The PDK used here is IHP SG13G2 with a modified .lib file: the timing, capacitance and power values were changed, while the .lef, .gds and wire RC files are unchanged. All results below are for the modified .lib, and differ from what the original PDK gives.

$ cat src/rtl/mips16_pkg.sv
// Shared definitions for the 16-bit MIPS pipeline: field widths, opcode and
// funct constants, ALU operation encodings and the ID-stage decode helper.
package mips16_pkg;

    localparam int INST_W = 16;
    localparam int DATA_W = 16;
    localparam int ADDR_W = 9;
    localparam int REG_W  = 3;
    localparam int NREGS  = 8;

    localparam logic [3:0] OP_RTYPE = 4'h0;
    localparam logic [3:0] OP_ADDI  = 4'h1;
    localparam logic [3:0] OP_LW    = 4'h2;
    localparam logic [3:0] OP_SW    = 4'h3;
    localparam logic [3:0] OP_BEQ   = 4'h4;
    localparam logic [3:0] OP_BNE   = 4'h5;
    localparam logic [3:0] OP_J     = 4'h6;

    localparam logic [2:0] FN_ADD = 3'd0;
    localparam logic [2:0] FN_SUB = 3'd1;
    localparam logic [2:0] FN_AND = 3'd2;
    localparam logic [2:0] FN_OR  = 3'd3;
    localparam logic [2:0] FN_SLT = 3'd4;
    localparam logic [2:0] FN_SLL = 3'd5;
    localparam logic [2:0] FN_SRL = 3'd6;

    typedef enum logic [2:0] {
        ALU_ADD = 3'd0,
        ALU_SUB = 3'd1,
        ALU_AND = 3'd2,
        ALU_OR  = 3'd3,
        ALU_SLT = 3'd4,
        ALU_SLL = 3'd5,
        ALU_SRL = 3'd6
    } alu_op_t;

    // Decoded view of one instruction. 'valid' means the instruction carries
    // work into EX; branches and jumps finish in ID and therefore leave it 0.
    typedef struct packed {
        logic             valid;
        alu_op_t          alu_op;
        logic             alu_src;
        logic             mem_read;
        logic             mem_write;
        logic             reg_write;
        logic [REG_W-1:0] dest;
        logic             illegal;
        logic             rt_is_src;
        logic             is_beq;
        logic             is_bne;
        logic             is_jump;
    } dec_t;

    function automatic logic [DATA_W-1:0] sext6_16(input logic [5:0] imm6);
        return {{(DATA_W-6){imm6[5]}}, imm6};
    endfunction

    function automatic logic [ADDR_W-1:0] sext6_9(input logic [5:0] imm6);
        return {{(ADDR_W-6){imm6[5]}}, imm6};
    endfunction

    function automatic dec_t decode(input logic [INST_W-1:0] inst);
        dec_t d;
        d        = '0;
        d.alu_op = ALU_ADD;
        case (inst[15:12])
            OP_RTYPE: begin
                d.rt_is_src = 1'b1;
                case (inst[2:0])
                    FN_ADD: d.alu_op = ALU_ADD;
                    FN_SUB: d.alu_op = ALU_SUB;
                    FN_AND: d.alu_op = ALU_AND;
                    FN_OR:  d.alu_op = ALU_OR;
                    FN_SLT: d.alu_op = ALU_SLT;
                    FN_SLL: d.alu_op = ALU_SLL;
                    FN_SRL: d.alu_op = ALU_SRL;
                    default: d.illegal = 1'b1;
                endcase
                if (!d.illegal) begin
                    d.valid     = 1'b1;
                    d.reg_write = 1'b1;
                    d.dest      = inst[5:3];
                end
            end
            OP_ADDI: begin
                d.valid     = 1'b1;
                d.alu_src   = 1'b1;
                d.reg_write = 1'b1;
                d.dest      = inst[8:6];
            end
            OP_LW: begin
                d.valid     = 1'b1;
                d.alu_src   = 1'b1;
                d.mem_read  = 1'b1;
                d.reg_write = 1'b1;
                d.dest      = inst[8:6];
            end
            OP_SW: begin
                d.valid     = 1'b1;
                d.alu_src   = 1'b1;
                d.mem_write = 1'b1;
                d.rt_is_src = 1'b1;
            end
            OP_BEQ: begin
                d.rt_is_src = 1'b1;
                d.is_beq    = 1'b1;
            end
            OP_BNE: begin
                d.rt_is_src = 1'b1;
                d.is_bne    = 1'b1;
            end
            OP_J: begin
                d.is_jump = 1'b1;
            end
            default: d.illegal = 1'b1;
        endcase
        return d;
    endfunction

endpackage

$ cat src/rtl/id_stage_if.sv
// Bus between the decode stage and its neighbours: fetch instruction input,
// write-back and EX hazard inputs, fetch redirect outputs and the ID/EX bundle.
// 'master' is the surrounding pipeline, 'slave' is id_stage.
interface id_stage_if;
    import mips16_pkg::*;

    logic [INST_W-1:0] inst;
    logic [ADDR_W-1:0] next_address;
    logic              if_valid;
    logic              wb_wen;
    logic [REG_W-1:0]  wb_addr;
    logic [DATA_W-1:0] wb_data;
    logic              ex_mem_read;
    logic [REG_W-1:0]  ex_dest;

    logic              pc_src;
    logic [ADDR_W-1:0] branch_address;
    logic              pc_stall;

    logic              idex_valid;
    logic [DATA_W-1:0] idex_rs_data;
    logic [DATA_W-1:0] idex_rt_data;
    logic [DATA_W-1:0] idex_imm;
    logic [REG_W-1:0]  idex_dest;
    logic [2:0]        idex_alu_op;
    logic              idex_alu_src;
    logic              idex_mem_read;
    logic              idex_mem_write;
    logic              idex_reg_write;
    logic              illegal;

    modport master (
        output inst, next_address, if_valid,
        output wb_wen, wb_addr, wb_data,
        output ex_mem_read, ex_dest,
        input  pc_src, branch_address, pc_stall,
        input  idex_valid, idex_rs_data, idex_rt_data, idex_imm, idex_dest,
        input  idex_alu_op, idex_alu_src, idex_mem_read, idex_mem_write,
        input  idex_reg_write, illegal
    );

    modport slave (
        input  inst, next_address, if_valid,
        input  wb_wen, wb_addr, wb_data,
        input  ex_mem_read, ex_dest,
        output pc_src, branch_address, pc_stall,
        output idex_valid, idex_rs_data, idex_rt_data, idex_imm, idex_dest,
        output idex_alu_op, idex_alu_src, idex_mem_read, idex_mem_write,
        output idex_reg_write, illegal
    );

endinterface

$ cat src/rtl/reg_file_8x16.sv
// 8x16 register file: two asynchronous read ports, one write port, r0 hardwired
// to zero. All registers clear on reset, so it is built from flops.
// Build option ID_WB_BYPASS_EN: a read of the register being written this
// cycle returns the incoming write data instead of the stored value.
module reg_file_8x16
    import mips16_pkg::*;
(
    input  logic              clk,
    input  logic              reset,
    input  logic              wen,
    input  logic [REG_W-1:0]  waddr,
    input  logic [DATA_W-1:0] wdata,
    input  logic [REG_W-1:0]  raddr_a,
    output logic [DATA_W-1:0] rdata_a,
    input  logic [REG_W-1:0]  raddr_b,
    output logic [DATA_W-1:0] rdata_b
);

    logic [DATA_W-1:0] rf_q [NREGS];

    generate
        for (genvar gi = 0; gi < NREGS; gi++) begin : g_reg
            if (gi == 0) begin : g_zero
                assign rf_q[gi] = '0;
            end else begin : g_live
                logic [DATA_W-1:0] q_reg;

                // One storage register; writes to r0 never reach here.
                always_ff @(posedge clk or negedge reset) begin
                    if (!reset) begin
                        q_reg <= '0;
                    end else if (wen && (waddr == REG_W'(gi))) begin
                        q_reg <= wdata;
                    end
                end

                assign rf_q[gi] = q_reg;
            end
        end
    endgenerate

`ifdef ID_WB_BYPASS_EN
    // Forward same-cycle write data; r0 is excluded so it still reads zero.
    assign rdata_a = (wen && (waddr == raddr_a) && (raddr_a != '0)) ? wdata : rf_q[raddr_a];
    assign rdata_b = (wen && (waddr == raddr_b) && (raddr_b != '0)) ? wdata : rf_q[raddr_b];
`else
    assign rdata_a = rf_q[raddr_a];
    assign rdata_b = rf_q[raddr_b];
`endif

endmodule

$ cat src/rtl/id_stage.sv
// Instruction-decode stage of the 16-bit MIPS pipeline. Holds the IF/ID
// register, reads operands, decodes, resolves branches/jumps, detects
// load-use stalls and registers the result into ID/EX.
// Build option ID_WB_BYPASS_EN enables write-back bypass in the register file.
module id_stage
    import mips16_pkg::*;
(
    input  logic     clk,
    input  logic     reset,
    id_stage_if.slave bus
);

    logic [INST_W-1:0] ifid_inst_reg;
    logic [ADDR_W-1:0] ifid_na_reg;
    logic              ifid_valid_reg;

    logic [REG_W-1:0]  rs;
    logic [REG_W-1:0]  rt;
    logic [DATA_W-1:0] rs_data;
    logic [DATA_W-1:0] rt_data;
    dec_t              dec;

    logic              stall;
    logic              issue;
    logic              taken;
    logic [ADDR_W-1:0] br_target;

    logic              idex_valid_reg,     idex_valid_next;
    logic [DATA_W-1:0] idex_rs_data_reg,   idex_rs_data_next;
    logic [DATA_W-1:0] idex_rt_data_reg,   idex_rt_data_next;
    logic [DATA_W-1:0] idex_imm_reg,       idex_imm_next;
    logic [REG_W-1:0]  idex_dest_reg,      idex_dest_next;
    logic [2:0]        idex_alu_op_reg,    idex_alu_op_next;
    logic              idex_alu_src_reg,   idex_alu_src_next;
    logic              idex_mem_read_reg,  idex_mem_read_next;
    logic              idex_mem_write_reg, idex_mem_write_next;
    logic              idex_reg_write_reg, idex_reg_write_next;
    logic              illegal_reg,        illegal_next;

    assign rs  = ifid_inst_reg[11:9];
    assign rt  = ifid_inst_reg[8:6];
    assign dec = decode(ifid_inst_reg);

    reg_file_8x16 u_reg_file (
        .clk     (clk),
        .reset   (reset),
        .wen     (bus.wb_wen),
        .waddr   (bus.wb_addr),
        .wdata   (bus.wb_data),
        .raddr_a (rs),
        .rdata_a (rs_data),
        .raddr_b (rt),
        .rdata_b (rt_data)
    );

    // Load-use hazard: the load in EX produces a register this instruction
    // reads. rs is always treated as a source; rt only when the opcode uses it.
    assign stall = ifid_valid_reg && bus.ex_mem_read && (bus.ex_dest != '0) &&
                   ((bus.ex_dest == rs) || (dec.rt_is_src && (bus.ex_dest == rt)));

    // A stall takes priority; a pending branch resolves once the stall clears.
    assign issue = ifid_valid_reg && !stall;

    assign taken = issue && ((dec.is_beq && (rs_data == rt_data)) ||
                             (dec.is_bne && (rs_data != rt_data)) ||
                             dec.is_jump);

    // 9-bit add wraps naturally modulo 512.
    assign br_target = ifid_na_reg + sext6_9(ifid_inst_reg[5:0]);

    assign bus.pc_src         = taken;
    assign bus.pc_stall       = stall;
    assign bus.branch_address = taken ? (dec.is_jump ? ifid_inst_reg[8:0] : br_target) : '0;

    // IF/ID: hold while stalled, otherwise load; a redirect drops the
    // wrong-path instruction arriving at the same edge.
    always_ff @(posedge clk or negedge reset) begin
        if (!reset) begin
            ifid_inst_reg  <= '0;
            ifid_na_reg    <= '0;
            ifid_valid_reg <= 1'b0;
        end else if (!stall) begin
            ifid_inst_reg  <= bus.inst;
            ifid_na_reg    <= bus.next_address;
            ifid_valid_reg <= bus.if_valid && !taken;
        end
    end

    // Next ID/EX contents: decoded fields when an EX-bound instruction issues,
    // an all-zero bubble otherwise (stall, empty slot, branch/jump, illegal).
    always_comb begin
        idex_valid_next     = 1'b0;
        idex_rs_data_next   = '0;
        idex_rt_data_next   = '0;
        idex_imm_next       = '0;
        idex_dest_next      = '0;
        idex_alu_op_next    = '0;
        idex_alu_src_next   = 1'b0;
        idex_mem_read_next  = 1'b0;
        idex_mem_write_next = 1'b0;
        idex_reg_write_next = 1'b0;
        illegal_next        = issue && dec.illegal;
        if (issue && dec.valid) begin
            idex_valid_next     = 1'b1;
            idex_rs_data_next   = rs_data;
            idex_rt_data_next   = rt_data;
            idex_imm_next       = sext6_16(ifid_inst_reg[5:0]);
            idex_dest_next      = dec.dest;
            idex_alu_op_next    = dec.alu_op;
            idex_alu_src_next   = dec.alu_src;
            idex_mem_read_next  = dec.mem_read;
            idex_mem_write_next = dec.mem_write;
            idex_reg_write_next = dec.reg_write;
        end
    end

    // ID/EX pipeline register.
    always_ff @(posedge clk or negedge reset) begin
        if (!reset) begin
            idex_valid_reg     <= 1'b0;
            idex_rs_data_reg   <= '0;
            idex_rt_data_reg   <= '0;
            idex_imm_reg       <= '0;
            idex_dest_reg      <= '0;
            idex_alu_op_reg    <= '0;
            idex_alu_src_reg   <= 1'b0;
            idex_mem_read_reg  <= 1'b0;
            idex_mem_write_reg <= 1'b0;
            idex_reg_write_reg <= 1'b0;
            illegal_reg        <= 1'b0;
        end else begin
            idex_valid_reg     <= idex_valid_next;
            idex_rs_data_reg   <= idex_rs_data_next;
            idex_rt_data_reg   <= idex_rt_data_next;
            idex_imm_reg       <= idex_imm_next;
            idex_dest_reg      <= idex_dest_next;
            idex_alu_op_reg    <= idex_alu_op_next;
            idex_alu_src_reg   <= idex_alu_src_next;
            idex_mem_read_reg  <= idex_mem_read_next;
            idex_mem_write_reg <= idex_mem_write_next;
            idex_reg_write_reg <= idex_reg_write_next;
            illegal_reg        <= illegal_next;
        end
    end

    assign bus.idex_valid     = idex_valid_reg;
    assign bus.idex_rs_data   = idex_rs_data_reg;
    assign bus.idex_rt_data   = idex_rt_data_reg;
    assign bus.idex_imm       = idex_imm_reg;
    assign bus.idex_dest      = idex_dest_reg;
    assign bus.idex_alu_op    = idex_alu_op_reg;
    assign bus.idex_alu_src   = idex_alu_src_reg;
    assign bus.idex_mem_read  = idex_mem_read_reg;
    assign bus.idex_mem_write = idex_mem_write_reg;
    assign bus.idex_reg_write = idex_reg_write_reg;
    assign bus.illegal        = illegal_reg;

endmodule

$ cat src/flat_wrapper.sv
// flat-port wrapper written by rule: the top's interface ports become plain ports
module id_stage_flat import mips16_pkg::*;
  (clk, reset, bus_inst, bus_next_address, bus_if_valid, bus_wb_wen, bus_wb_addr, bus_wb_data, bus_ex_mem_read, bus_ex_dest, bus_pc_src, bus_branch_address, bus_pc_stall, bus_idex_valid, bus_idex_rs_data, bus_idex_rt_data, bus_idex_imm, bus_idex_dest, bus_idex_alu_op, bus_idex_alu_src, bus_idex_mem_read, bus_idex_mem_write, bus_idex_reg_write, bus_illegal);
  id_stage_if bus_i ();
  input  logic clk;
  input  logic reset;
  input wire logic [$bits(bus_i.inst)-1:0] bus_inst;
  input wire logic [$bits(bus_i.next_address)-1:0] bus_next_address;
  input wire logic [$bits(bus_i.if_valid)-1:0] bus_if_valid;
  input wire logic [$bits(bus_i.wb_wen)-1:0] bus_wb_wen;
  input wire logic [$bits(bus_i.wb_addr)-1:0] bus_wb_addr;
  input wire logic [$bits(bus_i.wb_data)-1:0] bus_wb_data;
  input wire logic [$bits(bus_i.ex_mem_read)-1:0] bus_ex_mem_read;
  input wire logic [$bits(bus_i.ex_dest)-1:0] bus_ex_dest;
  output wire logic [$bits(bus_i.pc_src)-1:0] bus_pc_src;
  output wire logic [$bits(bus_i.branch_address)-1:0] bus_branch_address;
  output wire logic [$bits(bus_i.pc_stall)-1:0] bus_pc_stall;
  output wire logic [$bits(bus_i.idex_valid)-1:0] bus_idex_valid;
  output wire logic [$bits(bus_i.idex_rs_data)-1:0] bus_idex_rs_data;
  output wire logic [$bits(bus_i.idex_rt_data)-1:0] bus_idex_rt_data;
  output wire logic [$bits(bus_i.idex_imm)-1:0] bus_idex_imm;
  output wire logic [$bits(bus_i.idex_dest)-1:0] bus_idex_dest;
  output wire logic [$bits(bus_i.idex_alu_op)-1:0] bus_idex_alu_op;
  output wire logic [$bits(bus_i.idex_alu_src)-1:0] bus_idex_alu_src;
  output wire logic [$bits(bus_i.idex_mem_read)-1:0] bus_idex_mem_read;
  output wire logic [$bits(bus_i.idex_mem_write)-1:0] bus_idex_mem_write;
  output wire logic [$bits(bus_i.idex_reg_write)-1:0] bus_idex_reg_write;
  output wire logic [$bits(bus_i.illegal)-1:0] bus_illegal;
  assign bus_i.inst = bus_inst;
  assign bus_i.next_address = bus_next_address;
  assign bus_i.if_valid = bus_if_valid;
  assign bus_i.wb_wen = bus_wb_wen;
  assign bus_i.wb_addr = bus_wb_addr;
  assign bus_i.wb_data = bus_wb_data;
  assign bus_i.ex_mem_read = bus_ex_mem_read;
  assign bus_i.ex_dest = bus_ex_dest;
  assign bus_pc_src = bus_i.pc_src;
  assign bus_branch_address = bus_i.branch_address;
  assign bus_pc_stall = bus_i.pc_stall;
  assign bus_idex_valid = bus_i.idex_valid;
  assign bus_idex_rs_data = bus_i.idex_rs_data;
  assign bus_idex_rt_data = bus_i.idex_rt_data;
  assign bus_idex_imm = bus_i.idex_imm;
  assign bus_idex_dest = bus_i.idex_dest;
  assign bus_idex_alu_op = bus_i.idex_alu_op;
  assign bus_idex_alu_src = bus_i.idex_alu_src;
  assign bus_idex_mem_read = bus_i.idex_mem_read;
  assign bus_idex_mem_write = bus_i.idex_mem_write;
  assign bus_idex_reg_write = bus_i.idex_reg_write;
  assign bus_illegal = bus_i.illegal;
  id_stage u_core (.clk(clk), .reset(reset), .bus(bus_i));
endmodule
$ cat config.mk
export PLATFORM = ihp-sg13g2
export DESIGN_NAME = id_stage_flat
export DESIGN_NICKNAME = d
export VERILOG_FILES = /design/src/rtl/mips16_pkg.sv /design/src/rtl/id_stage_if.sv /design/src/rtl/reg_file_8x16.sv /design/src/rtl/id_stage.sv /design/src/flat_wrapper.sv
export SDC_FILE = /design/constraint.sdc
export NUM_CORES = 1
export LEC_CHECK = 0
export BUFFER_PORTS_ARGS = -buffer_cell sg13g2_buf_2
export CORE_MARGIN = 20
export CORE_UTILIZATION = 30
export CTS_CLUSTER_SIZE = 7
export DETAILED_ROUTE_END_ITERATION = 8
export GPL_TIMING_DRIVEN = 0
export LIB_FILES = /design/modified/sg13g2_stdcell_typ_1p20V_25C.lib
export PLACE_DENSITY = 0.59
export SYNTH_ARGS = -nofsm -noshare
export SYNTH_HDL_FRONTEND = slang
export SYNTH_SLANG_ARGS = --single-unit
$ cat constraint.sdc
create_clock -name clk -period 3.8 [get_ports clk]
set_input_delay 0.95 -clock clk [delete_from_list [all_inputs] [get_ports clk]]
set_output_delay 0.95 -clock clk [all_outputs]
set_load 0.01 [all_outputs]
$ cat ihp-sg13g2_excerpts/config.mk
# Some lines of ihp-sg13g2/config.mk
# A value set with ?= is a default, which the design's own settings replace.
export DONT_USE_CELLS += \
sg13g2_lgcp_1 \
sg13g2_sighold \
sg13g2_slgcp_1 \
sg13g2_dfrbp_2
export CORE_MARGIN ?= 17.5
export PLACE_DENSITY ?= 0.65
export MIN_ROUTING_LAYER    ?= Metal2
export MAX_ROUTING_LAYER    ?= Metal5
$ cat ihp-sg13g2_excerpts/tech.lef
# Some lines of ihp-sg13g2/lef/sg13g2_tech.lef
LAYER Metal1
  TYPE ROUTING ;
  DIRECTION HORIZONTAL ;
  PITCH 0.42 ;
  WIDTH 0.16 ;
END Metal1
LAYER Metal2
  TYPE ROUTING ;
  DIRECTION VERTICAL ;
  PITCH 0.48 ;
  WIDTH 0.20 ;
END Metal2
LAYER Metal3
  TYPE ROUTING ;
  DIRECTION HORIZONTAL ;
  PITCH 0.42 ;
  WIDTH 0.20 ;
END Metal3
LAYER Metal4
  TYPE ROUTING ;
  DIRECTION VERTICAL ;
  PITCH 0.48 ;
  WIDTH 0.20 ;
END Metal4
LAYER Metal5
  TYPE ROUTING ;
  DIRECTION HORIZONTAL ;
  PITCH 0.42 ;
  WIDTH 0.20 ;
END Metal5
# Some lines of ihp-sg13g2/lef/sg13g2_stdcell.lef
SITE CoreSite
  CLASS CORE ;
  SIZE 0.48 BY 3.78 ;
END CoreSite
$ cat ihp-sg13g2_excerpts/setRC.tcl
# Some lines of ihp-sg13g2/setRC.tcl
# kohm/um and pF/um, for estimates until the routed wires are extracted.
set_layer_rc -layer Metal2 -resistance 2.53519E-03 -capacitance 1.69121E-04
set_layer_rc -layer Metal3 -resistance 1.54329E-03 -capacitance 1.82832E-04
set_layer_rc -layer Metal4 -resistance 6.31424E-04 -capacitance 1.66454E-04
set_layer_rc -layer Metal5 -resistance 6.84051E-04 -capacitance 8.57431E-05
set_wire_rc -signal -resistance 2.07259E-03 -capacitance 1.73072E-04
set_wire_rc -clock -resistance 2.48603E-03 -capacitance 1.44812E-04
$ cat ihp-sg13g2_excerpts/modified/cells.lib
/* Modified .lib (not the original IHP SG13G2 values) */
/* Excerpt of the modified library that the flow read. It holds, for a selection of cell families,
   the type with the most instances after synthesis. It also covers part of the worst setup path
   after layout. Delay tables are given for some arcs of that path, cut to the rows and columns near
   its slews and loads. Where several tables fit an arc's edges, the slowest sets its delay; tables
   that set no delay on this path are left out. Further tables are examples, with their first few
   index points only. Everything else is left out. */
/* /design/modified/sg13g2_stdcell_typ_1p20V_25C.lib (modified) */
library (sg13g2_stdcell_typ_1p20V_25C) {
  delay_model : table_lookup;
  capacitive_load_unit (1,pf);
  leakage_power_unit : "1pW";
  time_unit : "1ns";
  voltage_unit : "1V";
  input_threshold_pct_fall : 50;
  input_threshold_pct_rise : 50;
  nom_voltage : 1.2;
  output_threshold_pct_fall : 50;
  output_threshold_pct_rise : 50;
  slew_lower_threshold_pct_fall : 20;
  slew_lower_threshold_pct_rise : 20;
  slew_upper_threshold_pct_fall : 80;
  slew_upper_threshold_pct_rise : 80;
  power_lut_template (POWER_7x7ds1) {
    variable_1 : input_transition_time;
    variable_2 : total_output_net_capacitance;
  }
  lu_table_template (TIMING_DELAY_7x7ds1) {
    variable_1 : input_net_transition;
    variable_2 : total_output_net_capacitance;
  }
  power_lut_template (passive_POWER_7x1ds1) {
    variable_1 : input_transition_time;
  }
  cell (sg13g2_a21oi_2) {
    area : 14.5152;
    pin (Y) {
      direction : "output";
      function : "!((A1*A2)+B1)";
      timing () {
        related_pin : "A2";
        timing_sense : negative_unate;
        timing_type : combinational;
        cell_fall (TIMING_DELAY_7x7ds1) {
          index_1 ("0.0966, 0.174");
          index_2 ("0.001, 0.0468");
          values ( \
            "0.0673265, 0.171806", \
            "0.0849039, 0.203428" \
          );
        }
      }
    }
    pin (A1) {
      direction : "input";
      capacitance : 0.00395287;
    }
    pin (A2) {
      direction : "input";
      capacitance : 0.00413459;
    }
    pin (B1) {
      direction : "input";
      capacitance : 0.00383527;
    }
  }
  cell (sg13g2_a221oi_1) {
    area : 14.5152;
    cell_leakage_power : 85.2422;
    pin (Y) {
      direction : "output";
      function : "!((A1*A2)+(B1*B2)+C1)";
    }
    pin (A1) {
      direction : "input";
      capacitance : 0.00201725;
    }
    pin (A2) {
      direction : "input";
      capacitance : 0.00204168;
    }
    pin (B1) {
      direction : "input";
      capacitance : 0.00198868;
    }
    pin (B2) {
      direction : "input";
      capacitance : 0.002054;
    }
    pin (C1) {
      direction : "input";
      capacitance : 0.00194201;
    }
  }
  cell (sg13g2_and2_1) {
    area : 9.072;
    cell_leakage_power : 49.5396;
    pin (X) {
      direction : "output";
      function : "(A*B)";
      timing () {
        related_pin : "A";
        timing_sense : positive_unate;
        timing_type : combinational;
        cell_rise (TIMING_DELAY_7x7ds1) {
          index_1 ("0.0186, 0.0966, 0.174");
          index_2 ("0.001, 0.0234, 0.039");
          values ( \
            "0.0689494, 0.140485, 0.185936", \
            "0.102427, 0.174975, 0.220347", \
            "0.124395, 0.197803, 0.24341" \
          );
        }
      }
      internal_power () {
        related_pin : "B";
        rise_power (POWER_7x7ds1) {
          index_1 ("0.0186, 0.0966, 0.174");
          index_2 ("0.001, 0.0234, 0.039");
          values ( \
            "0.00437045, 0.00459555, 0.00459687", \
            "0.00423257, 0.00443407, 0.00448795", \
            "0.00420745, 0.00437542, 0.00439486" \
          );
        }
      }
    }
    pin (A) {
      direction : "input";
      capacitance : 0.00203405;
    }
    pin (B) {
      direction : "input";
      capacitance : 0.0020289;
    }
  }
  cell (sg13g2_buf_1) {
    area : 7.2576;
    cell_leakage_power : 41.9205;
    pin (X) {
      direction : "output";
      function : "A";
    }
    pin (A) {
      direction : "input";
      capacitance : 0.00228602;
    }
  }
  cell (sg13g2_buf_4) {
    area : 14.5152;
    pin (X) {
      direction : "output";
      function : "A";
      timing () {
        related_pin : "A";
        timing_sense : positive_unate;
        timing_type : combinational;
        cell_rise (TIMING_DELAY_7x7ds1) {
          index_1 ("0.174, 0.3294");
          index_2 ("0.001, 0.0936, 0.156");
          values ( \
            "0.0951862, 0.148294, 0.177522", \
            "0.124631, 0.181333, 0.209822" \
          );
        }
      }
    }
    pin (A) {
      direction : "input";
      capacitance : 0.00373917;
    }
  }
  cell (sg13g2_dfrbpq_1) {
    area : 48.9888;
    cell_leakage_power : 265.468;
    pin (Q) {
      direction : "output";
      function : "IQ";
      timing () {
        related_pin : "CLK";
        timing_sense : non_unate;
        timing_type : rising_edge;
        cell_rise (TIMING_DELAY_7x7ds1) {
          index_1 ("0.0186, 0.0966");
          index_2 ("0.001, 0.0234, 0.039");
          values ( \
            "0.090661, 0.128502, 0.153626", \
            "0.112452, 0.150627, 0.175818" \
          );
        }
      }
    }
    pin (CLK) {
      direction : "input";
      capacitance : 0.00265889;
      internal_power () {
        rise_power (passive_POWER_7x1ds1) {
          index_1 ("0.0186, 0.0966, 0.174");
          values ( \
            "0.00983165, 0.00948784, 0.00951134" \
          );
        }
      }
    }
    pin (D) {
      direction : "input";
      capacitance : 0.00136284;
    }
    pin (RESET_B) {
      direction : "input";
      capacitance : 0.00488319;
    }
    ff (IQ,IQN) {
      clear : "RESET_B'";
      clocked_on : "CLK";
      next_state : "D";
    }
  }
  cell (sg13g2_inv_1) {
    area : 5.4432;
    cell_leakage_power : 25.2013;
    pin (Y) {
      direction : "output";
      function : "!(A)";
      timing () {
        related_pin : "A";
        timing_sense : negative_unate;
        timing_type : combinational;
        cell_rise (TIMING_DELAY_7x7ds1) {
          index_1 ("0.0186, 0.0966, 0.174");
          index_2 ("0.001, 0.0234, 0.039");
          values ( \
            "0.0170687, 0.0704644, 0.106354", \
            "0.0330617, 0.105725, 0.143044", \
            "0.0410512, 0.133655, 0.175327" \
          );
        }
      }
    }
    pin (A) {
      direction : "input";
      capacitance : 0.00200722;
    }
  }
  cell (sg13g2_mux2_1) {
    area : 18.144;
    cell_leakage_power : 150.267;
    pin (X) {
      direction : "output";
      function : "(!S*A0)+(S*A1)";
      timing () {
        related_pin : "S";
        timing_sense : positive_unate;
        timing_type : combinational;
        when : "(!A0 * A1)";
        cell_fall (TIMING_DELAY_7x7ds1) {
          index_1 ("0.0186, 0.0966, 0.174, 0.3294, 0.6408");
          index_2 ("0.001, 0.0234, 0.039");
          values ( \
            "0.0865848, 0.139282, 0.168149", \
            "0.110976, 0.163856, 0.193019", \
            "0.12855, 0.182506, 0.211835", \
            "0.155537, 0.212198, 0.241695", \
            "0.193834, 0.255719, 0.286095" \
          );
        }
      }
      timing () {
        related_pin : "S";
        timing_sense : negative_unate;
        timing_type : combinational;
        when : "(A0 * !A1)";
        cell_fall (TIMING_DELAY_7x7ds1) {
          index_1 ("0.0186, 0.0966, 0.174, 0.3294");
          index_2 ("0.001, 0.0234, 0.039");
          values ( \
            "0.110886, 0.163747, 0.192649", \
            "0.137594, 0.190398, 0.219397", \
            "0.154613, 0.207322, 0.236441", \
            "0.179026, 0.23181, 0.260849" \
          );
        }
      }
      internal_power () {
        related_pin : "S";
        rise_power (POWER_7x7ds1) {
          index_1 ("0.0186, 0.0966, 0.174");
          index_2 ("0.001, 0.0234, 0.039");
          values ( \
            "0.00717065, 0.00747132, 0.00749305", \
            "0.00709849, 0.00738392, 0.00743005", \
            "0.00707384, 0.00730334, 0.007352" \
          );
        }
      }
    }
    pin (A0) {
      direction : "input";
      capacitance : 0.00236347;
    }
    pin (A1) {
      direction : "input";
      capacitance : 0.00245192;
    }
    pin (S) {
      direction : "input";
      capacitance : 0.00429276;
    }
  }
  cell (sg13g2_nand2_1) {
    area : 7.2576;
    cell_leakage_power : 35.7481;
    pin (Y) {
      direction : "output";
      function : "!(A*B)";
      timing () {
        related_pin : "B";
        timing_sense : negative_unate;
        timing_type : combinational;
        cell_fall (TIMING_DELAY_7x7ds1) {
          index_1 ("0.174, 0.3294");
          index_2 ("0.001, 0.0234");
          values ( \
            "0.0480813, 0.127633", \
            "0.0600165, 0.160931" \
          );
        }
      }
    }
    pin (A) {
      direction : "input";
      capacitance : 0.00277049;
    }
    pin (B) {
      direction : "input";
      capacitance : 0.002859;
    }
  }
  cell (sg13g2_nor2_1) {
    area : 7.2576;
    cell_leakage_power : 33.1694;
    pin (Y) {
      direction : "output";
      function : "!(A+B)";
    }
    pin (A) {
      direction : "input";
      capacitance : 0.00206766;
    }
    pin (B) {
      direction : "input";
      capacitance : 0.00198496;
    }
  }
  cell (sg13g2_nor4_2) {
    area : 21.7728;
    pin (Y) {
      direction : "output";
      function : "!(A+B+C+D)";
      timing () {
        related_pin : "C";
        timing_sense : negative_unate;
        timing_type : combinational;
        cell_rise (TIMING_DELAY_7x7ds1) {
          index_1 ("0.0186, 0.0966");
          index_2 ("0.001, 0.0468, 0.078");
          values ( \
            "0.0896598, 0.359176, 0.539929", \
            "0.112862, 0.384776, 0.566076" \
          );
        }
      }
    }
    pin (A) {
      direction : "input";
      capacitance : 0.00391604;
    }
    pin (B) {
      direction : "input";
      capacitance : 0.00388767;
    }
    pin (C) {
      direction : "input";
      capacitance : 0.003857;
    }
    pin (D) {
      direction : "input";
      capacitance : 0.0037631;
    }
  }
  cell (sg13g2_o21ai_1) {
    area : 9.072;
    cell_leakage_power : 48.1232;
    pin (Y) {
      direction : "output";
      function : "!((A1+A2)*B1)";
      timing () {
        related_pin : "A1";
        timing_sense : negative_unate;
        timing_type : combinational;
        cell_rise (TIMING_DELAY_7x7ds1) {
          index_1 ("0.0186, 0.0966");
          index_2 ("0.001, 0.0234");
          values ( \
            "0.0507995, 0.169957", \
            "0.0724647, 0.194584" \
          );
        }
      }
    }
    pin (A1) {
      direction : "input";
      capacitance : 0.00330412;
    }
    pin (A2) {
      direction : "input";
      capacitance : 0.00327379;
    }
    pin (B1) {
      direction : "input";
      capacitance : 0.00314544;
    }
  }
  cell (sg13g2_or3_1) {
    area : 12.7008;
    cell_leakage_power : 51.2077;
    pin (X) {
      direction : "output";
      function : "(A+B+C)";
      timing () {
        related_pin : "A";
        timing_sense : positive_unate;
        timing_type : combinational;
        cell_rise (TIMING_DELAY_7x7ds1) {
          index_1 ("0.0186, 0.0966");
          index_2 ("0.001, 0.0234, 0.039");
          values ( \
            "0.0671387, 0.137485, 0.182943", \
            "0.10966, 0.180416, 0.225833" \
          );
        }
      }
    }
    pin (A) {
      direction : "input";
      capacitance : 0.00217915;
    }
    pin (B) {
      direction : "input";
      capacitance : 0.00212321;
    }
    pin (C) {
      direction : "input";
      capacitance : 0.00201859;
    }
  }
  cell (sg13g2_xnor2_1) {
    area : 14.5152;
    cell_leakage_power : 91.5405;
    pin (Y) {
      direction : "output";
      function : "!(A^B)";
      timing () {
        related_pin : "B";
        timing_sense : non_unate;
        timing_type : combinational;
        cell_rise (TIMING_DELAY_7x7ds1) {
          index_1 ("0.0186, 0.0966");
          index_2 ("0.001, 0.0234");
          values ( \
            "0.051854, 0.198231", \
            "0.082983, 0.237845" \
          );
        }
      }
    }
    pin (A) {
      direction : "input";
      capacitance : 0.00550935;
    }
    pin (B) {
      direction : "input";
      capacitance : 0.00498654;
    }
  }
}
The following results are with the modified .lib, not the original.
# Use of the excerpt's cells after synthesis
# synth_cell_usage
cell_type,n,area_um2
mux2_1,237,4300.1
dfrbpq_1,188,9209.9
and2_1,61,553.4
buf_1,54,391.9
nor2_1,51,370.1
xnor2_1,26,377.4
nand2_1,20,145.2
buf_4,13,188.7
a221oi_1,9,130.6
o21ai_1,8,72.6
or3_1,7,88.9
inv_1,7,38.1
nor4_2,2,43.5
a21oi_2,2,29.0
types not in the excerpt (20),96,1774.4
all cells,781,17713.9

# Slew, load and delay along the final worst setup path
# Loads are pin plus wire capacitance. Wire resistance can move a delay away from a plain table lookup.
# layout_path_start
path_type,register to output
launch_clock_arrival_ns,0.2348
# layout_arcs
cell_type,arc,edge_in_out,input_wire_delay_ns,input_transition_ns,load_cap_pF,cell_delay_ns,t_out_ns
dfrbpq_1,CLK to Q,rise to rise,0.0000,0.0180,0.0233,0.1280,0.3628
buf_16,A to X,rise to rise,0.0001,0.0584,0.0312,0.0542,0.4172
buf_1,A to X,rise to rise,0.0004,0.0156,0.0715,0.1655,0.5831
buf_4,A to X,rise to rise,0.0016,0.1973,0.0318,0.1170,0.7018
buf_1,A to X,rise to rise,0.0006,0.0359,0.0750,0.1777,0.8802
mux2_1,S to X,rise to fall,0.0018,0.2068,0.0042,0.1674,1.0492
mux4_1,A3 to X,fall to fall,0.0000,0.0304,0.0103,0.1679,1.2172
xnor2_1,B to Y,fall to rise,0.0001,0.0475,0.0171,0.1705,1.3878
nand2_1,B to Y,rise to fall,0.0004,0.1829,0.0149,0.0987,1.4869
nor4_2,C to Y,fall to rise,0.0004,0.0736,0.0087,0.1515,1.6388
a21oi_2,A2 to Y,rise to fall,0.0001,0.1382,0.0113,0.1019,1.7409
mux2_1,S to X,fall to fall,0.0001,0.0650,0.0060,0.1129,1.8539
buf_4,A to X,fall to fall,0.0001,0.0341,0.0196,0.0554,1.9094
buf_1,A to X,fall to fall,0.0003,0.0197,0.0342,0.0885,1.9982
a21oi_1,B1 to Y,fall to rise,0.0004,0.0745,0.0083,0.1070,2.1056
buf_2,A to X,rise to rise,0.0002,0.0966,0.0147,0.0768,2.1826
# layout_capture
t_arrival_ns,2.1828
required_time_ns,2.8500
slack_ns,0.6672

The following results are with the modified .lib, not the original.
==> metrics.cfg <==
[worst_setup_path]
required_ns=2.85
worstPathArrival_ns=2.18
crit_end=bus_branch_address[7]
critPathKind=reg -> out
critical_path.reg2reg.endpoint=u_core.bus.idex_rs_data[11]
crit_path_max_fanout=8
crit_top_cell=buf_1
r2r_slack_ns=1.97
cpLargestDelayFamily=buffers and inverters
worst-path-stages=15
cp-startpoint=u_core.ifid_inst_reg[7]
path_buf_inv=7
path_cells=buf_16 > buf_1 > buf_4 > buf_1 > mux2_1 > mux4_1 > xnor2_1 > nand2_1 > nor4_2 > a21oi_2 > mux2_1 > buf_4 > buf_1 > a21oi_1 > buf_2
cp-end-kind=output pin
critPathLaunchType=flip-flop
slowest_delay_ns=0.18
slowest_stage=buf_1
worstReg2RegStart=u_core.ifid_inst_reg[10]
rr_worst_depth=16

[final_layout]
stdcell_area_um2=20700
layoutNonFillerInstCount=1011
antennaDiodeCount=0
syn2layout_area_growth_pct=17.0
drive_above_1_share=0.191
nets=1061
postLayoutCoreUtil=0.359
largest_reg_flops=112

[sta]
period_needed_ns=3.13
hold_viol=0
rsz0062_at_grt=false
worst_pin_slew_ns=0.382
max_freq_mhz=319
drv_fanout=1
slew_headroom=0.848
final-setup-viol-count=0
fin_crit_sh=0.824
report.final.slew_viol_count=0
fin_skew_ns=0.0115
tns_ns=0

[power_and_ir_drop]
power_density_nw_per_um2=230
p_leak_nw=1640
peakVddDrop_mv=3.37

[detailed_routing]
detail-route-antenna-nets=0
drt_iter0_drc=337
wirelength_um=42900
wl_per_cell_um=42.5
firstDrtPassIters=5
remaining_drc_errors=0
vias=6748
viasPerCell=6.67

[clock_tree]
clk_pin_slew_worst_paths_ns=0.02
cts_resized=0
cts_tree=built
hold_buffers=0
insertion_delay_ns=0.24
cts-root-buf=buf_8
cts_buffers=49
post-cts-setup-buffers=0
cts.sinks=188
h-tree-depth=5
clockBufferDepth=3

[place]
placed_cell_area_um2=19200
portBuffers=106
dp.cells=958
dpl.hpwl_um=32500
gp_congestion=0.536

[logic_synthesis]
yosysMostFrequentCell=mux2_1
netlist_area_um2=17700
ys_warn_count=1
synthFlopType=dfrbpq_1
synth_cell_types=34
ys_seq_elements=188
synth.avg_cell_area_um2=22.7
yosysSeqAreaShare=0.520
synthTopCellsByArea=dfrbpq_1 52%, mux2_1 24%, mux4_1 5.2%, and2_1 3.1%, buf_1 2.2%
synth_top_cell_by_area=dfrbpq_1
synthesis.nets=833
synth_common_cells=237 x mux2_1, 188 x dfrbpq_1, 61 x and2_1, 54 x buf_1, 51 x nor2_1
synth_top_area_frac=0.520
synthCells=781

[floorplan]
die_h_um=283
die-area_um2=80100
initial_core_util=0.307
rows=63
taps=0
pin_count=123
fp.dieW_um=283
core_um2=57700

[global_route]
grt_max_degree=17
antenna_found_initial=0
grt_pass1_vias=7251
grt-ovfl-total=0
grt_usage=0.0703
grt_pass1_wl_um=61400

[run_status]
status=finished with violations
violations=max-fanout violations

[flow_run]
drv_cap=0

[min_path]
worstHoldPathType=reg -> reg

-- metrics by stage --
step | worst slack [ns] | hold slack, ns | total power, W
5_1_grt | 0.500 | 0.194 | 0.00495
3_3_place_gp | 0.934 | 0.180 | 0.00350
2_1_floorplan | 1.19 | 0.169 | 0.00328
3_5_place_dp | 0.796 | 0.182 | 0.00353
6_report | 0.667 | 0.184 | 0.00477
4_1_cts | 0.627 | 0.181 | 0.00478
-- worst min path at each step --
stage / slack, ns / end / from / depth (start not counted)
after global placement: 0.18 / u_core.bus.illegal / u_core.ifid_valid_reg / 2
after detailed placement: 0.18 / u_core.bus.illegal / u_core.ifid_valid_reg / 2
after CTS: 0.18 / u_core.bus.illegal / u_core.ifid_valid_reg / 2
final: 0.18 / u_core.bus.illegal / u_core.ifid_valid_reg / 2
after floorplan: 0.17 / u_core.bus.illegal / u_core.ifid_valid_reg / 2
after global routing: 0.19 / u_core.bus.illegal / u_core.ifid_valid_reg / 2
-- layout by cell type (no fill, tap or decap), drive strengths merged, types with 2 or more instances in the layout --
master / n
nor2: 51
a21oi: 10
mux4: 24
nand3: 3
mux2: 237
a221oi: 9
a21o: 2
dfrbpq: 188
and2: 61
or3: 7
nor2b: 3
xnor2: 26
nand2: 20
nand4: 4
and3: 3
xor2: 8
or2: 4
buf: 309
nand2b: 10
inv: 8
nor3: 10
nor4: 4
o21ai: 8
-- power by group --
group	internal, W	switching, W
Combinational	0.000349	0.000332
Sequential	0.00271	0.000125
Clock	0.000620	0.000629
-- cell families after synthesis --
group,synth area share
muxes,0.294
DFF,0.520
and+or+nand+nor,0.0910
buffers and inverters,0.0476
xor gates and xnor gates,0.0279
AOI/OAI and AO/OA,0.0193
-- area by class of cell --
class	instances	area, um^2
sequential	188	9210
inverter	8	45.4
buffer	79	798
timing repair buffer	177	1480
fill	3534	37000
multi-input combinational	506	7660
clock buffer	53	1540
-- worst reg2reg max path: stages (launching register included) --
cell	delay (ns)
dfrbpq_1	0.11
buf_8	0.05
buf_1	0.15
buf_8	0.09
buf_1	0.17
xor2_1	0.17
nor2_1	0.05
a22oi_1	0.11
nor3_2	0.06
nand3b_1	0.09
nand2b_1	0.06
buf_2	0.06
buf_1	0.09
inv_2	0.07
buf_1	0.10
buf_1	0.17
and2_1	0.18
-- metal layers --
metal | GRT usage | share of wire | wire (um) | vias to the layer above
Metal5 | 0 | 0.0017 | 73 | -
Metal4 | 0.00171 | 0.029 | 1240 | 8
Metal3 | 0.120 | 0.48 | 20600 | 144
Metal2 | 0.164 | 0.49 | 21000 | 3240
Metal1 | - | - | - | 3356
Power figures use the tool's default switching activity.
